--- config.mk ---
export PLATFORM = ihp-sg13g2
export DESIGN_NAME = mem_port_arbiter
export DESIGN_NICKNAME = d
export VERILOG_FILES = /design/src/rtl/mem_port_arbiter.sv
export SDC_FILE = /design/constraint.sdc
export NUM_CORES = 1
export LEC_CHECK = 0
export BUFFER_PORTS_ARGS = -buffer_cell sg13g2_buf_2
export CORE_MARGIN = 20
export CORE_UTILIZATION = 47
export DETAILED_ROUTE_END_ITERATION = 8
export PLACE_DENSITY = 0.92
export REMOVE_ABC_BUFFERS = 1
export SYNTH_ARGS = -nofsm -noshare
export SYNTH_HDL_FRONTEND = slang
export SYNTH_SLANG_ARGS = --single-unit
--- constraint.sdc ---
create_clock -name clk -period 2.6 [get_ports clk]
set_input_delay 0.39 -clock clk [delete_from_list [all_inputs] [get_ports clk]]
set_output_delay 0.39 -clock clk [all_outputs]
set_load 0.005 [all_outputs]
--- src/rtl/mem_port_arbiter.sv ---
// Round-robin arbiter sharing one downstream memory port between instruction fetch (I)
// and the load-store queue (D); holds the winning request until the memory responds.
module mem_port_arbiter #(
  parameter int unsigned width = 32
) (
  input  logic                 clk,
  input  logic                 rst,
  input  logic                 flush,

  input  logic                 i_mem_read,
  input  logic [width-1:0]     i_mem_address,
  output logic                 i_mem_resp,
  output logic [width-1:0]     i_mem_rdata,

  input  logic                 d_mem_read,
  input  logic                 d_mem_write,
  input  logic [width/8-1:0]   d_mem_byte_enable,
  input  logic [width-1:0]     d_mem_address,
  input  logic [width-1:0]     d_mem_wdata,
  output logic                 d_mem_resp,
  output logic [width-1:0]     d_mem_rdata,

  output logic                 mem_read,
  output logic                 mem_write,
  output logic [width/8-1:0]   mem_byte_enable,
  output logic [width-1:0]     mem_address,
  output logic [width-1:0]     mem_wdata,
  input  logic                 mem_resp,
  input  logic [width-1:0]     mem_rdata
);

  typedef enum logic [1:0] {StIdle, StServeI, StServeD} state_e;

  localparam logic GrantI = 1'b0;
  localparam logic GrantD = 1'b1;

  state_e               state_q, state_d;
  logic                 last_grant_q, last_grant_d;
  logic                 i_drop_q, i_drop_d;
  logic                 read_q, read_d;
  logic                 write_q, write_d;
  logic [width/8-1:0]   be_q, be_d;
  logic [width-1:0]     addr_q, addr_d;
  logic [width-1:0]     wdata_q, wdata_d;

  logic i_req, d_req;

  assign i_req = i_mem_read & ~flush;
  assign d_req = d_mem_read | d_mem_write;

  always_ff @(posedge clk or posedge rst) begin
    if (rst) begin
      state_q      <= StIdle;
      last_grant_q <= GrantI;
      i_drop_q     <= 1'b0;
      read_q       <= 1'b0;
      write_q      <= 1'b0;
      be_q         <= '0;
      addr_q       <= '0;
      wdata_q      <= '0;
    end else begin
      state_q      <= state_d;
      last_grant_q <= last_grant_d;
      i_drop_q     <= i_drop_d;
      read_q       <= read_d;
      write_q      <= write_d;
      be_q         <= be_d;
      addr_q       <= addr_d;
      wdata_q      <= wdata_d;
    end
  end

  always_comb begin
    state_d      = state_q;
    last_grant_d = last_grant_q;
    i_drop_d     = i_drop_q;
    read_d       = read_q;
    write_d      = write_q;
    be_d         = be_q;
    addr_d       = addr_q;
    wdata_d      = wdata_q;

    unique case (state_q)
      StIdle: begin
        i_drop_d = 1'b0;
        // On a tie the side that did not win last time goes first.
        if (d_req && (!i_req || (last_grant_q == GrantI))) begin
          state_d      = StServeD;
          last_grant_d = GrantD;
          write_d      = d_mem_write;
          read_d       = ~d_mem_write;
          be_d         = d_mem_byte_enable;
          addr_d       = d_mem_address;
          wdata_d      = d_mem_wdata;
        end else if (i_req) begin
          state_d      = StServeI;
          last_grant_d = GrantI;
          read_d       = 1'b1;
          write_d      = 1'b0;
          be_d         = '1;
          addr_d       = i_mem_address;
          wdata_d      = '0;
        end
      end
      StServeI, StServeD: begin
        if (state_q == StServeI && flush) begin
          i_drop_d = 1'b1;
        end
        // Memory transactions are never aborted; only completion releases the port.
        if (mem_resp) begin
          state_d  = StIdle;
          i_drop_d = 1'b0;
          read_d   = 1'b0;
          write_d  = 1'b0;
          be_d     = '0;
          wdata_d  = '0;
        end
      end
      default: state_d = StIdle;
    endcase
  end

  assign i_mem_resp      = mem_resp & (state_q == StServeI) & ~flush & ~i_drop_q;
  assign d_mem_resp      = mem_resp & (state_q == StServeD);
  assign i_mem_rdata     = mem_rdata;
  assign d_mem_rdata     = mem_rdata;

  assign mem_read        = read_q;
  assign mem_write       = write_q;
  assign mem_byte_enable = be_q;
  assign mem_address     = addr_q;
  assign mem_wdata       = wdata_q;

endmodule
* Word level (Yosys, flattened, before mapping)
Cells that the tools add are included.
** Storage, ports and cells
- Flip-flop bits (word level) :: 74
- Input bits :: 139
- Output and inout port bits :: 136
- Logic and storage cells :: 60
** Operators by class
- Equal/unequal tests :: 5
- Mux-type cells :: 25
- Bitwise gates (word level) :: 10
- Reductions and logical operators :: 12
** Operator list (count)
- 32-bit 2-to-1 mux :: 5
- 32-bit one-hot mux with 2 select lines :: 1
- 4-bit 2-to-1 mux :: 3
- 1-bit 2-to-1 mux :: 8
- 4-bit one-hot mux with 2 select lines :: 1
- 2-bit 2-to-1 mux :: 3
- 3-bit != test, second input constant :: 2
- 1-bit one-hot mux with 2 select lines :: 3
- 2-bit AND reduction :: 3
- 1-bit AND :: 5
- 1-bit NOT :: 4
- 2-bit one-hot mux with 2 select lines :: 1
- 2-bit nonzero test :: 2
- 3-bit AND reduction :: 1
- 2-bit by 1-bit == test with 1-bit output, second input constant :: 1
- 2-bit == test, second input constant :: 1
- 1-bit logical AND :: 2
- 2-bit logical NOT :: 1
- 2-bit != test, second input constant :: 1
- 2-bit OR reduction :: 1
- 1-bit logical NOT :: 1
- 1-bit logical OR :: 1
- 1-bit OR :: 1

* Longest topological paths before layout
Gate-level depths: netlist (run 1).
- Depth after elaboration :: 7
- Gate-level depth with buffers :: 7
- Gate-level depth less buffers :: 4

* Worst setup path before layout (run 1)
Ideal clock, no wire load.
- Path type :: in2reg
- Start point :: input port d_mem_write
- End point :: register wdata_q[0] (netlist: mem_wdata[0])
- Library setup time :: 128 ps
- Arrival time :: 1057 ps
- Required time :: 2472 ps
- Setup slack :: 1415 ps
- Stages :: 7
- Path buffers :: 3
- Path through :: or2_1 buf_1 o21ai_1 buf_2 nand2_2 buf_2 o21ai_1
** Between the ends
- Longest elaborated chain between the ends :: 4
- Elaborated cells between the ends (all ways) :: 6
- Those cells by class :: eq/ne (1); mux (2); bitwise (1); reduce/logical (2)
** RTL lines
- from (decl) :: RTL line 16 : input logic d_mem_write,
- 1-bit OR * :: RTL line 49 : assign d_req = d_mem_read | d_mem_write;
- 1-bit logical AND * :: RTL line 87 : if (d_req && (!i_req || (last_grant_q == GrantI))) begin
- 3-bit != test (no line) / 32-bit 2-to-1 mux (equally long branches)
- 3-bit AND reduction (no line) / 32-bit one-hot mux with 2 select lines (equally long branches)
- to (signal assigned) :: RTL line 69 : wdata_q <= wdata_d;
- to (decl) :: RTL line 44 : logic [width-1:0] wdata_q, wdata_d;
Every way passes the cells marked *; elsewhere a longest branch is shown, timed or not.
A chain may end at the register's enable or synchronous reset.

* Worst setup path in the final report (run 1)
- Start point :: input port d_mem_write
- End point :: register addr_q[29] (netlist: mem_address[29])
** Between the ends
- Longest elaborated chain between the ends :: 4
- Elaborated cells between the ends (all ways) :: 5
- Those cells by class :: mux (1); bitwise (1); reduce/logical (3)
** RTL lines
- 1-bit OR * :: RTL line 49
- 1-bit logical AND * :: RTL line 87
- 2-bit nonzero test (no line)
- 2-bit AND reduction (no line)
- to (signal assigned) :: RTL line 68 : addr_q <= addr_d;
- to (decl) :: RTL line 43 : logic [width-1:0] addr_q, addr_d;
Marked as above.

==> results of run 1 <==
-- how the worst max path moves through the flow --
stage	startpoint	endpoint	slack, ns	cells past startpoint
floorplan	d_mem_write	mem_wdata[0]$_DFFE_PP0P_	-0.75	4
finish	d_mem_write	mem_address[29]$_DFFE_PP0P_	1.15	9
detailed placement	d_mem_write	mem_address[29]$_DFFE_PP0P_	0.85	9
global placement	d_mem_write	mem_address[1]$_DFFE_PP0P_	0.93	9
CTS	state_q[1]$_DFFE_PP0P_	mem_wdata[27]$_DFFE_PP0P_	1.18	7
global route	state_q[1]$_DFFE_PP0P_	mem_wdata[27]$_DFFE_PP0P_	1.03	7
-- metrics by stage --
stage	setup slack, ns	hold slack, ns	setup TNS [ns]
5_1_grt	1.035	0.1919	0
3_3_place_gp	0.9305	0.2812	0
3_5_place_dp	0.8474	0.2887	0
6_report	1.148	0.2218	0
2_1_floorplan	-0.7476	0.2673	-24.70
4_1_cts	1.177	0.2044	0
-- layout by cell type, fill, tap and decap left out, types with 3 or more instances in the layout --
master	synthesis	final
buf_2	6	179
inv_1	72	78
dfrbpq_1	74	74
nand2_1	70	70
buf_1	82	39
a22oi_1	36	36
o21ai_1	35	35
a21oi_1	35	35
buf_8	0	16
nand2b_1	6	6
nor2_1	4	4
nor2b_1	3	3
-- state kept, by name, indices dropped and copies added (netlist names) --
name and cells:
mem_address 32, mem_byte_enable 4, mem_wdata 32, state_q 2, mem_read 1, i_drop_q 1, last_grant_q 1, mem_write 1
-- worst max-delay path, delay by kind of cell --
family                 cells  cell delay, ns
buffers and inverters      5            0.77
AND/OR/NAND/NOR            1            0.15
AO/OA/AOI/OAI              3            0.34
-- where the power goes --
part	switching, uW	internal (uW)	total [uW]
clock network	300	470	770
logic	585	509	1090
registers	172	2210	2380
total	1060	3190	4250
-- cells by family (layout without fill, tap and decap cells) --
family          Yosys count  in the layout
buf+inv                 160            314
compound gates          108            108
simple gates             91             91
flops                    74             74
mux                       1              1
-- final cells by class --
cell class,count,share of cell area (%)
sequential,74,44.56
timing repair buffer,219,23.62
clock buffer,17,4.817
clock inverter,6,0.4014
multi-input combinational,200,21.79
inverter,72,4.817
-- layer usage --
metal	up-vias	global-route usage [%]
Metal1	1678	-
Metal2	1604	21.96
Metal3	108	16.65
Metal4	36	0
Metal5	-	2.313
==> impl_metrics.ini, run 1 <==
[yosys]
avgSynthCellArea_um2 = 14.84
yosysMostFrequentCell = buf_1
yosys_warnings = 1
yosysTopAreaCellShare_pct = 56.31
synth_common_cells = 82 x buf_1, 74 x dfrbpq_1, 72 x inv_1
synthSimpleGateAreaFrac_pct = 10.91
synth.distinct_cells = 20
synth-compound-area-share_pct = 16.32
synthTopCellsByArea = dfrbpq_1 56%, buf_1 9.2%, nand2_1 7.9%
syn_area_um2 = 6439
synthXorXnorAreaFrac_pct = 0
synthFlopType = dfrbpq_1
ys_ff_latch = 74
synthMuxAreaShare_pct = 0.2818
yosysTopAreaCell = dfrbpq_1
yosysSeqAreaShare_pct = 56.31
synthCells = 434
synth_comb_area_leader = compound AO/OA/AOI/OAI gates

[pwr]
fin_total_pwr_uw = 4246
peakVddDrop_mv = 6.358
p_per_area_nw_per_um2 = 521.9
p_leak_uw = 0.3724

[sta]
fin_worst_skew_ns = 0.002240
tightest_slew_ns = 0.2453
min_period_ns = 1.452
setup-violations-final = 0
finalHoldViolCount = 0
finalCritPeriodShare_pct = 55.86
fmax_mhz = 688.6
slew_headroom_pct = 90.22
drv_fanout = 1
rsz0062_at_grt = false
drv_slew = 0

[route]
wl_metal4_um = 312
viasPerCell = 5.827
post_drt_wl_per_cell_um = 31.64
drtIter0Drc = 120
routed-wl-metal3_um = 8742
num_vias = 3426
wl_metal2_um = 8399
highest_layer = Metal5
post-route-drc-count = 0
routed_wl_um = 18610
ant_nets = 0
drt-pass1-iter-count = 4

[layout]
area.sequential_um2 = 3625
multi_input_area_um2 = 1773
fin_cells = 588
post-route-util_pct = 61.51
drive_above_1_share_pct = 33.67
syn_to_final_growth_pct = 26.35
fin_nets = 723
fillers = 690
fin_area_um2 = 8136
antenna_cells = 0

[hold_path]
hold_path_end = mem_wdata[13]$_DFFE_PP0P_
min_path_type = input pin to register
min_from = d_mem_wdata[13]
hold_depth = 3

[critical_path]
cp_data_required_time_ns = 2.80
cp_cell_sequence = buf_2 > or2_1 > o21ai_1 > buf_1 > buf_1 > buf_1 > buf_1 > a21oi_1 > a22oi_1
r2r_cells = 8
crit_path_frequent_cell = buf_1
crit_fanout = 8
critPathMaxStageDelay_ns = 0.20
reg2reg_from = state_q[1]$_DFFE_PP0P_
critPathLaunchType = input pin
crit_slowest_cell = buf_1
endpoint_kind = register
path_class = input pin to register
worstPathArrival_ns = 1.65
reg2reg_slack_ns = 1.19
r2r-end = mem_address[29]$_DFFE_PP0P_

[place]
io_buffer_count = 178
dp_hpwl_um = 15560
dpl_cell_area_um2 = 7711
dp_cells = 565
place_congestion = 0.6028

[clock_tree]
clk_path_buf_depth = 2
cts_max_level = 4
clockRootBuffer = buf_4
ctsResizeCount = 0
hold_buffers = 0
cts_made_buffers = 17
clkTransAtPathRegs_ns = 0.03
postCtsSetupBuffers = 0
cts_tree = done
worstSkewPairLatency_ns = 0.33
cts.sinks = 74

[run_status]
violations = fanout limit
outcome = finished, violations left

[global_routing]
grt_pass1_vias = 3655
track_usage_pct = 10.16
antenna_found_initial = 0
grt_max_degree = 17
grt_pass1_wl_um = 26780
overflow = 0

[floorplan]
io_pins = 275
num_rows = 30
die_y_um = 157.1
coreArea_um2 = 13230
initial_core_util_pct = 48.68
die_width_um = 157.1
taps = 0
die_area_um2 = 24660

[job]
max_cap_viol_count = 0
Note: power is estimated with default switching activity, not from simulation.
==> run 2, diff against run 1 <==
--- a/config.mk
+++ b/config.mk
@@ -7,9 +7,9 @@
 export LEC_CHECK = 0
 export BUFFER_PORTS_ARGS = -buffer_cell sg13g2_buf_2
 export CORE_MARGIN = 20
-export CORE_UTILIZATION = 47
+export CORE_UTILIZATION = 43
 export DETAILED_ROUTE_END_ITERATION = 8
-export PLACE_DENSITY = 0.92
+export PLACE_DENSITY = 0.85
 export REMOVE_ABC_BUFFERS = 1
 export SYNTH_ARGS = -nofsm -noshare
 export SYNTH_HDL_FRONTEND = slang
==> constraint.sdc (replaced) <==
create_clock -name clk -period 1.4 [get_ports clk]
set_input_delay 0.21 -clock clk [delete_from_list [all_inputs] [get_ports clk]]
set_output_delay 0.21 -clock clk [all_outputs]
set_load 0.005 [all_outputs]
==> impl_metrics.ini, run 2 (same netlist as run 1, synthesis figures left out) <==
[global_routing]
gr-usage-metal2_pct = 19.56
track_usage_pct = 9.551
grtUsagemetal3_pct = 16.66
grt_pass1_wl_um = 27190
overflow = 0
antenna_found_initial = 0
gr-usage-metal4_pct = 0.03478
grt_pass1_vias = 3685
grt_max_degree = 17
grt_busiest_layer = Metal2

[route]
post_drt_wl_per_cell_um = 32.02
num_vias = 3513
drtIter0Drc = 149
drt-pass1-iter-count = 4
routed_wl_um = 19080
viasPerCell = 5.894
post-route-drc-count = 0
ant_nets = 0

[sta]
finalHoldViolCount = 0
worst_slack_ns = 0.1657
setup_tns_ns = 0
min_period_ns = 1.234
drv_slew = 0
fmax_mhz = 810.2
finalCritPeriodShare_pct = 88.16
tightest_slew_ns = 0.2633
drv_fanout = 1
setup-violations-final = 0
slew_headroom_pct = 89.50
fin_worst_skew_ns = 0.002965
rsz0062_at_grt = false

[run_status]
outcome = finished, violations left
violations = fanout limit

[layout]
final_common_cell = buf_2
final_cell_mix = 191 x buf_2, 78 x inv_1, 74 x dfrbpq_1, 70 x nand2_1, 36 x a22oi_1
fin_nets = 731
syn_to_final_growth_pct = 29.50
post-route-util_pct = 58.37
drive_above_1_share_pct = 36.41
antenna_cells = 0
fin_area_um2 = 8339

[place]
dp_slack_ns = 0.08940
dp_hpwl_um = 16040
dpl_cell_area_um2 = 7914
io_buffer_count = 178
place_congestion = 0.5985

[critical_path]
crit_slowest_cell = dfrbpq_1
endpoint_kind = register
critPathMaxStageDelay_ns = 0.23
worstPathArrival_ns = 1.43
cp_data_required_time_ns = 1.59
critPathLaunchType = register
r2r_cells = 6
crit_fanout = 8
path_class = register to register
cp_cell_sequence = nand2b_1 > a21o_1 > nand2_2 > buf_1 > buf_2 > o21ai_1

[clock_tree]
clk_path_buf_depth = 2
cts_made_buffers = 17
worstSkewPairLatency_ns = 0.33
clockRootBuffer = buf_4
ctsResizeCount = 0
postCtsSetupBuffers = 0
cts.sinks = 74
cts_max_level = 4
hold_buffers = 0
clkTransAtPathRegs_ns = 0.03
cts_tree = done

[pwr]
peakVddDrop_mv = 19.49
p_per_area_nw_per_um2 = 964.3
p_leak_uw = 0.4327

[hold_path]
min_path_type = input pin to register
hold_depth = 3

[floorplan]
taps = 0
io_pins = 275
die_width_um = 162.4
die_y_um = 162.4
die_area_um2 = 26360
coreArea_um2 = 14290
initial_core_util_pct = 45.07
num_rows = 31

[job]
max_cap_viol_count = 0
run 2: changes by cell type in the layout (fill, tap and decap cells not counted), sizes merged:
cell	delta
buf	+8
run 2: through the flow:
stage	total power [uW]	hold slack [ns]	cells
after global routing	8464	0.02244	596
after CTS	8097	0.02813	596
final	8041	0.04647	596
after floorplan	5299	0.2673	346
after detailed placement	6637	0.2859	573
after global placement	6526	0.2777	573
run 2: final timing paths:
path | slack (ns) | from | endpoint
max | 0.17 | state_q[1]$_DFFE_PP0P_ | mem_wdata[20]$_DFFE_PP0P_
min | 0.05 | d_mem_wdata[12] | mem_wdata[12]$_DFFE_PP0P_
max reg2reg | 0.17 | state_q[1]$_DFFE_PP0P_ | mem_wdata[20]$_DFFE_PP0P_
min reg2reg | 0.29 | i_drop_q$_DFFE_PP0P_ | i_drop_q$_DFFE_PP0P_
max in group asynchronous | 0.72 | rst | mem_wdata[11]$_DFFE_PP0P_
min in group asynchronous | 0.24 | rst | mem_wdata[19]$_DFFE_PP0P_
run 2: cell type report:
cell class                 count  area [um^2]
multi-input combinational    200         1773
clock inverter                 6        32.66
sequential                    74         3625
clock buffer                  17        391.9
fill                         752         5948
inverter                      72        391.9
timing repair buffer         227         2125
run 2: power breakdown:
group / switching (uW) / internal (uW) / total (uW)
clock: 570 / 872 / 1440
combinational: 1120 / 1070 / 2190
sequential: 304 / 4100 / 4410
total: 2000 / 6040 / 8040
run 2: critical path: cells and delay by family, from the launching register on:
kind                   cells  cell delay [ns]
and+or+nand+nor            2             0.28
buffers and inverters      2             0.26
DFF                        1             0.23
AOI/OAI and AO/OA          2             0.33
run 2: routing by layer:
layer	up-vias	wire, um
Metal2	1624	8126
Metal4	59	508
Metal3	134	9382
Metal5	-	1063
Metal1	1696	-
==> run 3, diff against run 2 <==
==> constraint.sdc (replaced) <==
create_clock -name clk -period 1.3 [get_ports clk]
set_input_delay 0.195 -clock clk [delete_from_list [all_inputs] [get_ports clk]]
set_output_delay 0.195 -clock clk [all_outputs]
set_load 0.005 [all_outputs]
==> impl_metrics.ini, run 3 (same netlist as run 1, synthesis figures left out) <==
[run_status]
outcome = finished, violations left
violations = fanout limit

[sta]
drv_fanout = 1
fmax_mhz = 821.9
setup-violations-final = 0
drv_slew = 0
whs_ns = 0.02270
tightest_slew_ns = 0.2411
min_period_ns = 1.217
finalCritPeriodShare_pct = 93.59
fin_worst_skew_ns = 0.002280
slew_headroom_pct = 90.39
rsz0062_at_grt = false
finalHoldViolCount = 0
worst_slack_ns = 0.08328

[global_routing]
overflow = 0
grt_pass1_wl_um = 26660
grt_pass1_vias = 3613
grt_max_degree = 17
antenna_found_initial = 0
track_usage_pct = 9.513

[clock_tree]
worstSkewPairLatency_ns = 0.33
cts_made_buffers = 17
cts.sinks = 74
postCtsSetupBuffers = 0
cts_max_level = 4
clk_path_buf_depth = 2
clockRootBuffer = buf_4
cts_tree = done
clkTransAtPathRegs_ns = 0.03

[pwr]
power_switching_share_pct = 24.98
seqPwrFrac_pct = 55.0
peakVddDrop_mv = 12.44
power_switching_uw = 2164
p_clk_share_pct = 18.0
p_int_uw = 6500
p_per_area_nw_per_um2 = 1037
power_frac_comb_pct = 27.0
p_leak_uw = 0.4340

[place]
io_buffer_count = 178
place_congestion = 0.6069
dp_hpwl_um = 16010
dp_slack_ns = 0.01457

[route]
drtIter0Drc = 186
ant_nets = 0
routed_wl_um = 19100
post_drt_wl_per_cell_um = 31.89
post-route-drc-count = 0
num_vias = 3501
viasPerCell = 5.845
drt-pass1-iter-count = 4

[job]
max_cap_viol_count = 0

[critical_path]
path_class = register to register
endpoint_kind = register
critPathLaunchType = register
reg2reg_slack_ns = 0.08
cp_data_required_time_ns = 1.50
crit_fanout = 8
worstPathArrival_ns = 1.42

[layout]
antenna_cells = 0
syn_to_final_growth_pct = 29.81
fin_nets = 734
final_common_cell = buf_2
final_cell_mix = 186 x buf_2, 78 x inv_1, 74 x dfrbpq_1, 70 x nand2_1, 36 x a22oi_1
drive_above_1_share_pct = 35.56
fillers = 747

[floorplan]
coreArea_um2 = 14290
die_area_um2 = 26360
initial_core_util_pct = 45.07
num_rows = 31
die_width_um = 162.4
taps = 0
die_y_um = 162.4
io_pins = 275

[hold_path]
min_path_type = input pin to register
## run 3: layer usage
metal   GRT usage (%)  wire length (um)  share of wire [%]  up-vias
Metal1              -                 -                  -     1704
Metal3          16.79              9397                 49      117
Metal2          19.25              8334                 44     1610
Metal4              0               316                1.7       70
Metal5          1.965              1055                5.5        -
## run 3: power groups by stage
stage	logic, uW	registers (uW)	clock network, uW
after CTS	2350	4770	1590
after global placement	2250	4760	0
after global routing	2580	4840	1690
after floorplan	959	4750	0
after detailed placement	2350	4780	0
final	2340	4770	1560
## run 3: timing repair
item | 4_1_cts | 5_1_grt
hold buffers | 0 | 1
gates resized for setup | 0 | 0
hold endpoints to repair | 0 | 1
endpoints found under the setup margin | 0 | 0
## run 3: worst max-delay path, cell delays in order, from the launching register on
cell and delay (ns):
dfrbpq_1 0.22, nor2_1 0.13, and3_1 0.26, buf_8 0.13
buf_1 0.18, nand2_1 0.12, o21ai_1 0.05
## run 3: final cells by class
type	count	area, um^2	area share [%]
clock buffer	17	391.9	4.689
clock inverter	6	32.66	0.3907
inverter	72	391.9	4.689
multi-input combinational	200	1773	21.21
sequential	74	3625	43.37
timing repair buffer	230	2145	25.66
## run 3: path summary, 6_finish.rpt
path,start,endpoint,depth (start not counted)
hold / removal,d_mem_wdata[18],mem_wdata[18]$_DFFE_PP0P_,3
max in group asynchronous,rst,mem_wdata[21]$_DFFE_PP0P_,4
min in group asynchronous,rst,mem_read$_DFFE_PP0P_,2
hold reg to reg,i_drop_q$_DFFE_PP0P_,i_drop_q$_DFFE_PP0P_,2
setup reg to reg,state_q[1]$_DFFE_PP0P_,mem_wdata[10]$_DFFE_PP0P_,6
setup / recovery,state_q[1]$_DFFE_PP0P_,mem_wdata[10]$_DFFE_PP0P_,6
## run 3: per-stage QoR
stage / util [%] / instances / total power (uW) / TNS, ns / cell area (um^2)
final: 58.51 / 599 / 8665 / 0 / 8359
after global routing: 58.51 / 599 / 9107 / 0 / 8359
after CTS: 58.39 / 598 / 8706 / 0 / 8343
after detailed placement: 55.42 / 575 / 7127 / 0 / 7918
after global placement: 55.37 / 574 / 7007 / 0 / 7911
after floorplan: - / 346 / 5707 / -131.53 / 5790
